<file path="src/rtl/io_port_pkg.sv">
// io_port_pkg: shared constants for the board I/O endpoint (digit count, in_port0 layout, hex-to-segment table)
package io_port_pkg;
  localparam int NUM_DIGITS = 8;
  localparam int IDX_W = $clog2(NUM_DIGITS);
  localparam logic [IDX_W-1:0] IDX_LAST = IDX_W'(NUM_DIGITS - 1);
  localparam int SW_LSB = 0;
  localparam int KEY_LSB = 16;
  localparam logic [7:0] SEG_BLANK = 8'hFF;
  // entry h is the active-low {dp,g,f,e,d,c,b,a} pattern for hex digit h
  localparam logic [15:0][7:0] HEX_SEG = {
    8'h8E, 8'h86, 8'hA1, 8'hC6, 8'h83, 8'h88, 8'h90, 8'h80,
    8'hF8, 8'h82, 8'h92, 8'h99, 8'hB0, 8'hA4, 8'hF9, 8'hC0
  };
  function automatic logic [7:0] hex_to_seg(input logic [3:0] h);
    return HEX_SEG[h];
  endfunction
endpackage

</file>
<file path="src/rtl/io_debounce.sv">
// io_debounce: 2-flop synchronizer plus per-bit debouncer (debounce stage only with IO_DEBOUNCE_EN)
// ports: clock, resetn (sync, active-low), raw_i (async bits), stable_o (conditioned bits)
module io_debounce
  import io_port_pkg::*;
#(
  parameter int W = 1,
  parameter int DB_CYCLES = 4,
  parameter logic [W-1:0] RST_VAL = '0
) (
  input  logic         clock,
  input  logic         resetn,
  input  logic [W-1:0] raw_i,
  output logic [W-1:0] stable_o
);
  logic [W-1:0] s1_q, s2_q;
  always_ff @(posedge clock)
    if (!resetn) begin
      s1_q <= RST_VAL;
      s2_q <= RST_VAL;
    end else begin
      s1_q <= raw_i;
      s2_q <= s1_q;
    end
`ifdef IO_DEBOUNCE_EN
  localparam int CW = $clog2(DB_CYCLES);
  localparam logic [CW-1:0] CNT_MAX = CW'(DB_CYCLES - 1);
  logic [W-1:0] stable_q, stable_d;
  logic [W-1:0][CW-1:0] cnt_q, cnt_d;
  // a bit must disagree with its stable value for DB_CYCLES consecutive cycles to flip it
  always_comb begin
    stable_d = stable_q;
    cnt_d = cnt_q;
    for (int i = 0; i < W; i++) begin
      if (s2_q[i] == stable_q[i]) cnt_d[i] = '0;
      else if (cnt_q[i] == CNT_MAX) begin
        stable_d[i] = s2_q[i];
        cnt_d[i] = '0;
      end else cnt_d[i] = cnt_q[i] + 1'b1;
    end
  end
  always_ff @(posedge clock)
    if (!resetn) begin
      stable_q <= RST_VAL;
      cnt_q <= '0;
    end else begin
      stable_q <= stable_d;
      cnt_q <= cnt_d;
    end
  assign stable_o = stable_q;
`else
  // DB_CYCLES has no effect without the debounce stage
  if (DB_CYCLES < 2) begin : g_db_unused
  end
  assign stable_o = s2_q;
`endif
endmodule

</file>
<file path="src/rtl/io_port_device.sv">
// io_port_device: switch/key conditioning into in_port0 and 8-digit multiplexed hex display of out_port0/1
// ports: clock, resetn (sync, active-low), sw[9:0], key[3:0] (active-low), out_port0/1 (bits [15:0] shown),
//        in_port0 = {12'd0, ~key, 6'd0, sw}, an (active-low digit enable), seg (active-low {dp,g..a})
// IO_DEBOUNCE_EN: enables the debouncers; otherwise inputs are only synchronized
module io_port_device
  import io_port_pkg::*;
#(
  parameter int DB_CYCLES = 50000,
  parameter int SCAN_DIV = 50000
) (
  input  logic        clock,
  input  logic        resetn,
  input  logic [9:0]  sw,
  input  logic [3:0]  key,
  input  logic [31:0] out_port0,
  input  logic [31:0] out_port1,
  output logic [31:0] in_port0,
  output logic [7:0]  an,
  output logic [7:0]  seg
);
  localparam int DW = $clog2(SCAN_DIV);
  localparam logic [DW-1:0] DIV_MAX = DW'(SCAN_DIV - 1);
  logic [9:0] sw_db;
  logic [3:0] key_db;
  logic [31:0] in_port_q, in_port_d;
  logic [DW-1:0] div_q, div_d;
  logic [IDX_W-1:0] idx_q, idx_d;
  logic [31:0] snap_q, snap_d;
  logic [7:0] an_q, seg_q;
  logic wrap;
  logic unused_hi;
  assign unused_hi = ^{out_port0[31:16], out_port1[31:16]};
  io_debounce #(.W(10), .DB_CYCLES(DB_CYCLES), .RST_VAL('0)) u_sw_db (
    .clock(clock),
    .resetn(resetn),
    .raw_i(sw),
    .stable_o(sw_db)
  );
  io_debounce #(.W(4), .DB_CYCLES(DB_CYCLES), .RST_VAL('1)) u_key_db (
    .clock(clock),
    .resetn(resetn),
    .raw_i(key),
    .stable_o(key_db)
  );
  // the snapshot only refreshes as the scan leaves the last digit, so a frame never mixes old and new writes
  always_comb begin
    in_port_d = '0;
    in_port_d[SW_LSB +: 10] = sw_db;
    in_port_d[KEY_LSB +: 4] = ~key_db;
    wrap = div_q == DIV_MAX;
    div_d = wrap ? '0 : div_q + 1'b1;
    idx_d = wrap ? idx_q + 1'b1 : idx_q;
    snap_d = (wrap && idx_q == IDX_LAST) ? {out_port1[15:0], out_port0[15:0]} : snap_q;
  end
  always_ff @(posedge clock)
    if (!resetn) begin
      in_port_q <= '0;
      div_q <= '0;
      idx_q <= '0;
      snap_q <= '0;
      an_q <= SEG_BLANK;
      seg_q <= SEG_BLANK;
    end else begin
      in_port_q <= in_port_d;
      div_q <= div_d;
      idx_q <= idx_d;
      snap_q <= snap_d;
      an_q <= ~(8'd1 << idx_q);
      seg_q <= hex_to_seg(snap_q[{idx_q, 2'b00} +: 4]);
    end
  assign in_port0 = in_port_q;
  assign an = an_q;
  assign seg = seg_q;
endmodule

</file>
<file path="config.mk">
export PLATFORM = ihp-sg13g2
export DESIGN_NAME = io_port_device
export DESIGN_NICKNAME = d
export VERILOG_FILES = /design/src/rtl/io_port_pkg.sv /design/src/rtl/io_debounce.sv /design/src/rtl/io_port_device.sv
export SDC_FILE = /design/constraint.sdc
export NUM_CORES = 1
export LEC_CHECK = 0
export BUFFER_PORTS_ARGS = -buffer_cell sg13g2_buf_2
export CAP_MARGIN = 5
export CORE_UTILIZATION = 35
export CTS_CLUSTER_DIAMETER = 50
export DETAILED_ROUTE_END_ITERATION = 10
export PLACE_DENSITY = 0.66
export SLEW_MARGIN = 20
export SYNTH_ARGS = -nofsm -noshare
export SYNTH_HDL_FRONTEND = slang
export SYNTH_SLANG_ARGS = --single-unit
</file>
<file path="constraint.sdc">
create_clock -name clock -period 3.24 [get_ports clock]
set_clock_uncertainty 0.1 [all_clocks]
set_input_delay 0.81 -clock clock [delete_from_list [all_inputs] [get_ports clock]]
set_output_delay 0.81 -clock clock [all_outputs]
set_load 0.02 [all_outputs]
</file>
==> metrics.txt, run 1 <==
Most used DFF post-synth dfrbpq_1; drt total wl 13.22 mm; Slew @ Worst Pin 584.6 ps; Setup Buffers After CTS 0; compound-gate portion of the synthesized area 0.02151; Cell Pwr Density 283.1 nW/µm²; status finished, violations left; top post-synthesis cells by count 108 x dfrbpq_1, 69 x and2_1, 34 x mux2_1; DRC Markers 0; RSZ-0062 raised after global routing false; die area 36,480 µm²; Period minus WS final 2044 ps; share of the synthesized area in the top cell type 0.6212; CTS Buf Count 17; vias per cell 4.739; Simple-Gate Fraction of Synth Area 0.1596; Die Height 191.0 µm; HP Class flip-flop to flip-flop; clock-pin slew on the worst setup and hold paths 30 ps; Power, Total 3.008 mW; first-pass GRT wire length 20.61 mm; Startpoint Class flip-flop; ANT cells 0; most common cell in the netlist dfrbpq_1; number of max-fanout violations in the final report 1; max-cap viol count 0; gpl congestion 0.5285; vias in the first global route 3,136; Metal3 wire length 5.684 mm; mux contribution to synthesized area 0.1129; Mapped Cells 388; DRC violation total after the first TritonRoute iteration 79; endpoints failing setup 0; Pleak 863.5 nW; DR WL/cell 22.25 µm; IO Count 128; max_slew headroom 0.7669; Initial Util 0.3622; FF+latch count, synth 108; crit path capture type flip-flop; Data required, critical path 3320 ps; Rows 40; CORE AREA 23,510 µm²; syn avg cell area 21.95 µm²; overall die width 191.0 µm; Synth cell types 32; Antenna Nets Post-Route 0; Setup CP Type flip-flop to flip-flop; vias 2,815; Worst VDD drop 0.002613 V; main combinational cell family by area after synthesis simple AND/OR/NAND/NOR gates; area of the mapped netlist 8517 µm²; total global-route track usage 0.05049; PortBufs 76; Max Slew Vio Count 0; CTS max path bufs 2; Routed Metal2 length 7.442 mm; setup_tns 0 ps; xor/xnor share of the synthesized area 0.02727; FILL cells 1,387; largest net degree at the start of global routing 17; worst skew pair latency 300 ps; fraction of layout cells with a size suffix above 1 0.1667; H-tree depth 4; post-route clock period utilization 0.6308; Seq/Total Area, Yosys 0.6212; area delta synth->final 24.75%; hold buffer count at cts 0; cell taking the most area after synthesis dfrbpq_1; Critical Path Fanout Max 8; n_taps 0; Sink Count 108; Data arrival, critical path 2120 ps; Metal4 wire length 87 µm; Resized Gates After CTS 0; Yosys Warn Count 1; root buffer cell buf_8; failing checks fanout limit; GR Overflow Total 0; initial antenna violation count 0; post-layout net count 672; top post-synthesis cells by area dfrbpq_1 62%, and2_1 7.3%, mux2_1 7.2%, mux4_1 3.6%, buf_1 2.5%; DRT Pass-1 Iters 4; fmax 0.4893 GHz; DP HPWL 10.45 mm; final hold vios 0; CTS tree done
## worst max-delay path, cell delays in order (launching register included)
cell and delay (ps):
dfrbpq_1 220, inv_1 200, nor2_1 170, nand4_1 520, buf_1 250, buf_1 210, mux2_1 180, and2_1 90
## where the power goes
part / switching, mW / internal [mW]
Sequential: 0.00486 / 1.81
Clock: 0.370 / 0.742
Combinational: 0.0523 / 0.0303
## state kept, by name, indices dropped and copies added (netlist names)
register and cells:
u_sw_db.s1_q 10, in_port0 14, seg 7, u_key_db.stable_o 4, an 8, idx_q 3, u_sw_db.stable_o 10, div_q 16
snap_q 32, u_key_db.s1_q 4
## per-stage QoR
stage	utilization	cells	area, µm²	hold slack, ps	setup WS, ps
after CTS	0.4519	594	10630	128.4	1184
after detailed placement	0.4191	573	9854	121.5	1218
after floorplan	-	513	9424	114.4	1697
after global placement	0.4191	573	9854	120.4	1275
after global routing	0.4519	594	10630	136.0	1063
final	0.4519	594	10630	127.0	1196
## worst paths after layout
| check | startpoint | slack [ps] | cells after the start | end |
|---|---|---|---|---|
| setup / recovery | idx_q[2] | 1200 | 7 | snap_q[13] |
| hold / removal | u_key_db.stable_o[2] | 130 | 1 | in_port0[18] |
| setup reg to reg | idx_q[2] | 1200 | 7 | snap_q[13] |
| hold reg to reg | u_key_db.stable_o[2] | 130 | 1 | in_port0[18] |
## layer usage
layer	share of wire	global-route usage
Metal3	0.43	0.07931
Metal5	0	0
Metal4	0.0066	0
Metal2	0.56	0.1277
## cell type report
class / instances / area (µm²) / area share
Multi-Input combinational cell: 231 / 2736 / 0.2575
Sequential cell: 108 / 5291 / 0.4980
Inverter: 5 / 27.22 / 0.002561
Timing Repair Buffer: 102 / 878.2 / 0.08265
Tie cell: 127 / 921.7 / 0.08675
Clock buffer: 17 / 749.3 / 0.07053
Clock inverter: 4 / 21.77 / 0.002049
## logic make-up (layout without fill, tap and decap cells)
| group | after synthesis | in the layout |
|---|---|---|
| xor gates and xnor gates | 16 | 16 |
| buffers and inverters | 47 | 128 |
| and+or+nand+nor | 151 | 151 |
| muxes | 44 | 44 |
| DFF | 108 | 108 |
| AOI/OAI and AO/OA | 20 | 20 |
| other | 2 | 127 |
## placed cells by master (no fill, tap or decap), drive strengths merged, types with 9 or more instances in the layout
cell type / Yosys / final
a21oi: 11 / 11
and2: 69 / 69
buf: 42 / 119
dfrbpq: 108 / 108
inv: 5 / 9
mux2: 36 / 36
nand2: 15 / 15
nand2b: 10 / 10
nand3: 9 / 9
nor2: 26 / 26
tiehi: 1 / 109
tielo: 1 / 18
xor2: 10 / 10
(Power assumes the default switching activity.)
==> run 2, diff against run 1 <==
Settings changed: PLACE_DENSITY 0.66 to 0.68.
Clock period 3.24 ns to 1.85 ns, I/O delays scaled along.
==> metrics.txt, run 2 (same netlist as run 1, synthesis figures left out) <==
Hold Path Origin u_key_db.stable_o[2]; CP max stage delay 230 ps (-290 ps); CTS tree done; post-layout net count 675 (+0.45%); Setup CP Type flip-flop to flip-flop; first-pass GRT wire length 20.15 mm (-2.2%); Cell Pwr Density 493.2 nW/µm² (+74%); IO Count 128 (unchanged); Startpoint Class flip-flop; CTS Buf Count 17 (unchanged); worst r2r dst snap_q[22]; Data required, critical path 1920 ps (-1400 ps); drt total wl 12.83 mm (-2.9%); Crit-path slowest cell dfrbpq_1; vias in the first global route 3,104 (-1.0%); Power, Total 5.254 mW (+75%); Initial Util 0.3622 (unchanged); CTS max path bufs 2 (unchanged); Top reg by flops snap_q; reg-to-reg slack, setup 270 ps (-930 ps); Resized Gates After CTS 0 (unchanged); Worst VDD drop 0.009452 V (+260%); DRC violation total after the first TritonRoute iteration 117 (+48%); vias 2,828 (+0.46%); Antenna Nets Post-Route 0 (unchanged); DP HPWL 10.22 mm (-2.2%); Rows 40 (unchanged); final hold vios 0 (unchanged); Metal3 wire length 5.372 mm (-5.5%); gpl congestion 0.5069 (-4.1%); max_slew headroom 0.8974 (+0.1306); worst reg2reg startpoint idx_q[2]; CORE AREA 23,510 µm² (unchanged); HP Class flip-flop to flip-flop; worst slack at placement 260.2 ps (-957.6 ps); number of max-fanout violations in the final report 1 (unchanged); fraction of layout cells with a size suffix above 1 0.1709 (+0.004188); CP Buf/Inv Count 3 (unchanged); area delta synth->final 25.07%; DP Area 9881 µm² (+0.28%); Slew @ Worst Pin 257.2 ps (-327.4 ps); Worst R2R Path Depth 7 (unchanged); overall die width 191.0 µm (unchanged); status finished, violations left; Cells after DPL 576 (+0.52%); failing checks fanout limit; CP most frequent cell buf_1; n_taps 0 (unchanged); PortBufs 76 (unchanged); largest net degree at the start of global routing 17 (unchanged); Die Height 191.0 µm (unchanged); root buffer cell buf_8; most frequent cells in the layout 109 x tiehi, 108 x dfrbpq_1, 79 x buf_2; most common cell after layout, fill and taps aside tiehi; Period minus WS final 1585 ps (-458.8 ps); Pleak 869.6 nW (+0.71%); FILL cells 1,348 (-2.8%); die area 36,480 µm² (unchanged); Setup Buffers After CTS 0 (unchanged); Data arrival, critical path 1660 ps (-460 ps); DRT Pass-1 Iters 4 (unchanged); max-cap viol count 0 (unchanged); Hold EP in_port0[18]; vias per cell 4.737 (about the same); Routed Metal2 length 7.275 mm (-2.2%); critical path launch point idx_q[2]; CP delay by family, top buffers and inverters; DR WL/cell 21.49 µm (-3.4%); Critical Path Fanout Max 8 (unchanged); hold buffer count at cts 0 (unchanged); Metal4 wire length 179 µm (+110%); Worst Hold Depth 1 (unchanged); total global-route track usage 0.04882 (-0.001665); max reg flops 32 (unchanged); ANT cells 0 (unchanged); final cell count without fillers 597 (+0.51%); GR Overflow Total 0 (unchanged); Final WS setup 265.1 ps (-931.2 ps); Sink Count 108 (unchanged); post-route clock period utilization 0.8567 (+0.2259); DRC Markers 0 (unchanged); worst-path cell chain inv_1, nor2_1, nand4_1, buf_1, buf_1, mux2_1, and2_1; crit path capture type flip-flop; fmax 0.6310 GHz (+29%); final instance area 10,650 µm² (+0.26%); setup_tns 0 ps (unchanged); H-tree depth 4 (unchanged); initial antenna violation count 0 (unchanged); RSZ-0062 raised after global routing false; endpoints failing setup 0 (unchanged); Max Slew Vio Count 0 (unchanged); worst skew pair latency 290 ps (about the same); clock-pin slew on the worst setup and hold paths 30 ps (about the same)
-- run 2: layer usage --
metal | vias up | share of wire | GRT usage
Metal5 | - | 0 | 0
Metal4 | 0 | 0.014 | 0
Metal3 | 43 | 0.42 | 0.07656
Metal2 | 1143 | 0.57 | 0.1237
Metal1 | 1642 | - | -
-- run 2: per-stage QoR --
stage / util / hold WS (ps)
after global placement: 0.4202 / 120.8
after floorplan: - / 114.4
after detailed placement: 0.4202 / 122.4
after CTS: 0.4530 / 130.7
after global routing: 0.4530 / 138.9
final: 0.4530 / 127.2
-- run 2: layout make-up --
cell class / count / area (µm²) / share of cell area
clock buffer: 17 / 749.3 / 0.07035
tie: 127 / 921.7 / 0.08653
inverter: 5 / 27.22 / 0.002555
multi-input combinational: 231 / 2736 / 0.2569
sequential: 108 / 5291 / 0.4967
timing repair buffer: 105 / 905.4 / 0.08499
clock inverter: 4 / 21.77 / 0.002044
-- run 2: worst max-delay path by stage --
stage / cells past startpoint / to
detailed placement: 7 / seg[3]
global placement: 6 / seg[0]
CTS: 7 / snap_q[30]
global route: 7 / snap_q[26]
floorplan: 7 / seg[0]
finish: 7 / snap_q[22]
-- run 2: report_power, final --
part           internal (mW)  switching (mW)
sequential              3.16         0.00890
combinational         0.0539          0.0907
clock                   1.30           0.635
==> run 3, diff against run 2 <==
Settings changed: SETUP_SLACK_MARGIN set to 0.5.
==> metrics.txt, run 3 (same netlist as run 1, synthesis figures left out) <==
status finished, violations left; failing checks fanout limit; most frequent cells in the layout 109 x tiehi, 105 x dfrbpq_1, 83 x buf_2; Pleak 856.8 nW (-1.5%); Setup CP Type flip-flop to flip-flop; Comb power frac 0.028 (about the same); DRC violation total after the first TritonRoute iteration 116 (-0.85%); final instance area 10,910 µm² (+2.4%); HP Class flip-flop to flip-flop; overall die width 191.0 µm (unchanged); drt total wl 13.32 mm (+3.9%); gpl congestion 0.5069 (unchanged); CTS tree done; RSZ-0062 raised after global routing true; die area 36,480 µm² (unchanged); fraction of layout cells with a size suffix above 1 0.2072 (+0.03632); max-cap viol count 0 (unchanged); total global-route track usage 0.05027 (+0.001450); first-pass GRT wire length 20.71 mm (+2.8%); worst skew pair latency 290 ps (about the same); largest net degree at the start of global routing 17 (unchanged); H-tree depth 4 (unchanged); Slew @ Worst Pin 200.0 ps (-57.18 ps); Period minus WS final 1407 ps (-177.9 ps); Critical Path Fanout Max 8 (unchanged); DRT Pass-1 Iters 4 (unchanged); CTS Buf Count 17 (unchanged); reg-to-reg slack, setup 440 ps (+180 ps); Data arrival, critical path 1480 ps (-180 ps); vias per cell 4.729 (-0.17%); Initial Util 0.3622 (unchanged); sw frac 0.1402 (+0.0002523); Max Slew Vio Count 0 (unchanged); most common cell after layout, fill and taps aside tiehi; P_sw 0.7367 mW (+0.22%); ANT cells 0 (unchanged); clock group share of total power 0.368 (about the same); endpoints failing setup 0 (unchanged); worst r2r dst seg[0]; Startpoint Class flip-flop; CORE AREA 23,510 µm² (unchanged); Worst VDD drop 0.006960 V (-26%); critical path launch point idx_q[0]; Die Height 191.0 µm (unchanged); crit path capture type flip-flop; n_taps 0 (unchanged); clock-pin slew on the worst setup and hold paths 30 ps (about the same); CTS max path bufs 2 (unchanged); final hold vios 0 (unchanged); GR Overflow Total 0 (unchanged); max_slew headroom 0.9202 (+0.02280); PortBufs 76 (unchanged); setup_tns 0 ps (unchanged); IO Count 128 (unchanged); vias in the first global route 3,160 (+1.8%); Antenna Nets Post-Route 0 (unchanged); DR WL/cell 21.73 µm (+1.2%); worst reg2reg startpoint idx_q[0]; Rows 40 (unchanged); DP HPWL 10.22 mm (unchanged); Cell Pwr Density 481.9 nW/µm² (-2.3%); Data required, critical path 1920 ps (about the same); Top reg by flops snap_q; Reg power frac 0.604 (about the same); DRC Markers 0 (unchanged); DP Area 9881 µm² (unchanged); initial antenna violation count 0 (unchanged); critical path capture point seg[0]; Internal 4.519 mW (about the same); fmax 0.7108 GHz (+13%); Sink Count 108 (unchanged); Worst R2R Path Depth 7 (unchanged); max reg flops 32 (unchanged); post-layout net count 691 (+2.4%); root buffer cell buf_8; Hold WS 127.3 ps (+0.1040 ps); vias 2,899 (+2.5%); post-route clock period utilization 0.7605 (-0.09618); number of max-fanout violations in the final report 1 (unchanged); area delta synth->final 28.08%
==> run 3: changes by cell type in the layout (fill, tap and decap cells not counted), moves of 2 or more <==
| cell | before | now |
|---|---|---|
| buf_4 | 0 | 4 |
| buf_8 | 1 | 5 |
| dfrbpq_2 | 0 | 3 |
| buf_2 | 79 | 83 |
| a21oi_2 | 0 | 2 |
| buf_1 | 26 | 30 |
| and4_2 | 0 | 2 |
| a21oi_1 | 11 | 9 |
| inv_1 | 9 | 7 |
| and4_1 | 2 | 0 |
| mux2_1 | 34 | 32 |
| mux2_2 | 2 | 4 |
| dfrbpq_1 | 108 | 105 |
==> run 3: worst min-delay path by stage <==
| stage | from | to | slack [ps] | depth (start not counted) |
|---|---|---|---|---|
| detailed placement | u_key_db.stable_o[2] | in_port0[18] | 120 | 1 |
| finish | u_key_db.stable_o[2] | in_port0[18] | 130 | 1 |
| floorplan | u_key_db.stable_o[2] | in_port0[18] | 110 | 1 |
| global route | u_key_db.stable_o[0] | in_port0[16] | 140 | 1 |
| global placement | u_key_db.stable_o[1] | in_port0[17] | 120 | 1 |
| CTS | u_key_db.stable_o[2] | in_port0[18] | 130 | 1 |
==> run 3: final cells by class <==
type	instances	area, µm²
Inverter	5	34.47
Fill cell	1345	12610
Clock inverter	4	21.77
Tie cell	127	921.7
Multi-Input combinational cell	231	2762
Clock buffer	17	749.3
Timing Repair Buffer	121	1123
Sequential cell	108	5296
==> run 3: routing by layer <==
metal	vias up	GRT usage	routed length, µm
Metal3	47	0.07808	5443
Metal2	1177	0.1278	7584
Metal1	1672	-	-
Metal4	3	0.0004888	290
Metal5	-	0	5
==> run 3: power by group through the flow <==
stage,logic [mW],clock network [mW],registers [mW]
2_1_floorplan,0.0808,0,3.21
3_3_place_gp,0.140,0,3.20
3_5_place_dp,0.142,0,3.20
4_1_cts,0.142,1.98,3.17
5_1_grt,0.164,2.08,3.17
6_report,0.146,1.94,3.17
==> run 3: critical path, stage by stage, from the launching register on <==
cell and delay, ps:
dfrbpq_2 250, buf_8 120, mux4_1 230, mux2_2 190, buf_1 90, nand2b_1 100, or3_1 160, nand4_1 50
==> run 3: repair_timing <==
item | in CTS | in global routing
setup buffers | 10 | 6
resized for setup | 24 | 10
pin swaps | 1 | 6
hold buffers | 0 | 0
endpoints found under the setup margin | 47 | 41
==> run 3: metrics by stage <==
step	utilization	instances	setup slack [ps]	power (mW)
final	0.4639	613	443.1	5.256
after global routing	0.4639	613	375.3	5.421
after CTS	0.4603	607	502.7	5.300
after detailed placement	0.4202	576	260.2	3.344
after global placement	0.4202	576	299.4	3.340
after floorplan	-	513	603.6	3.289
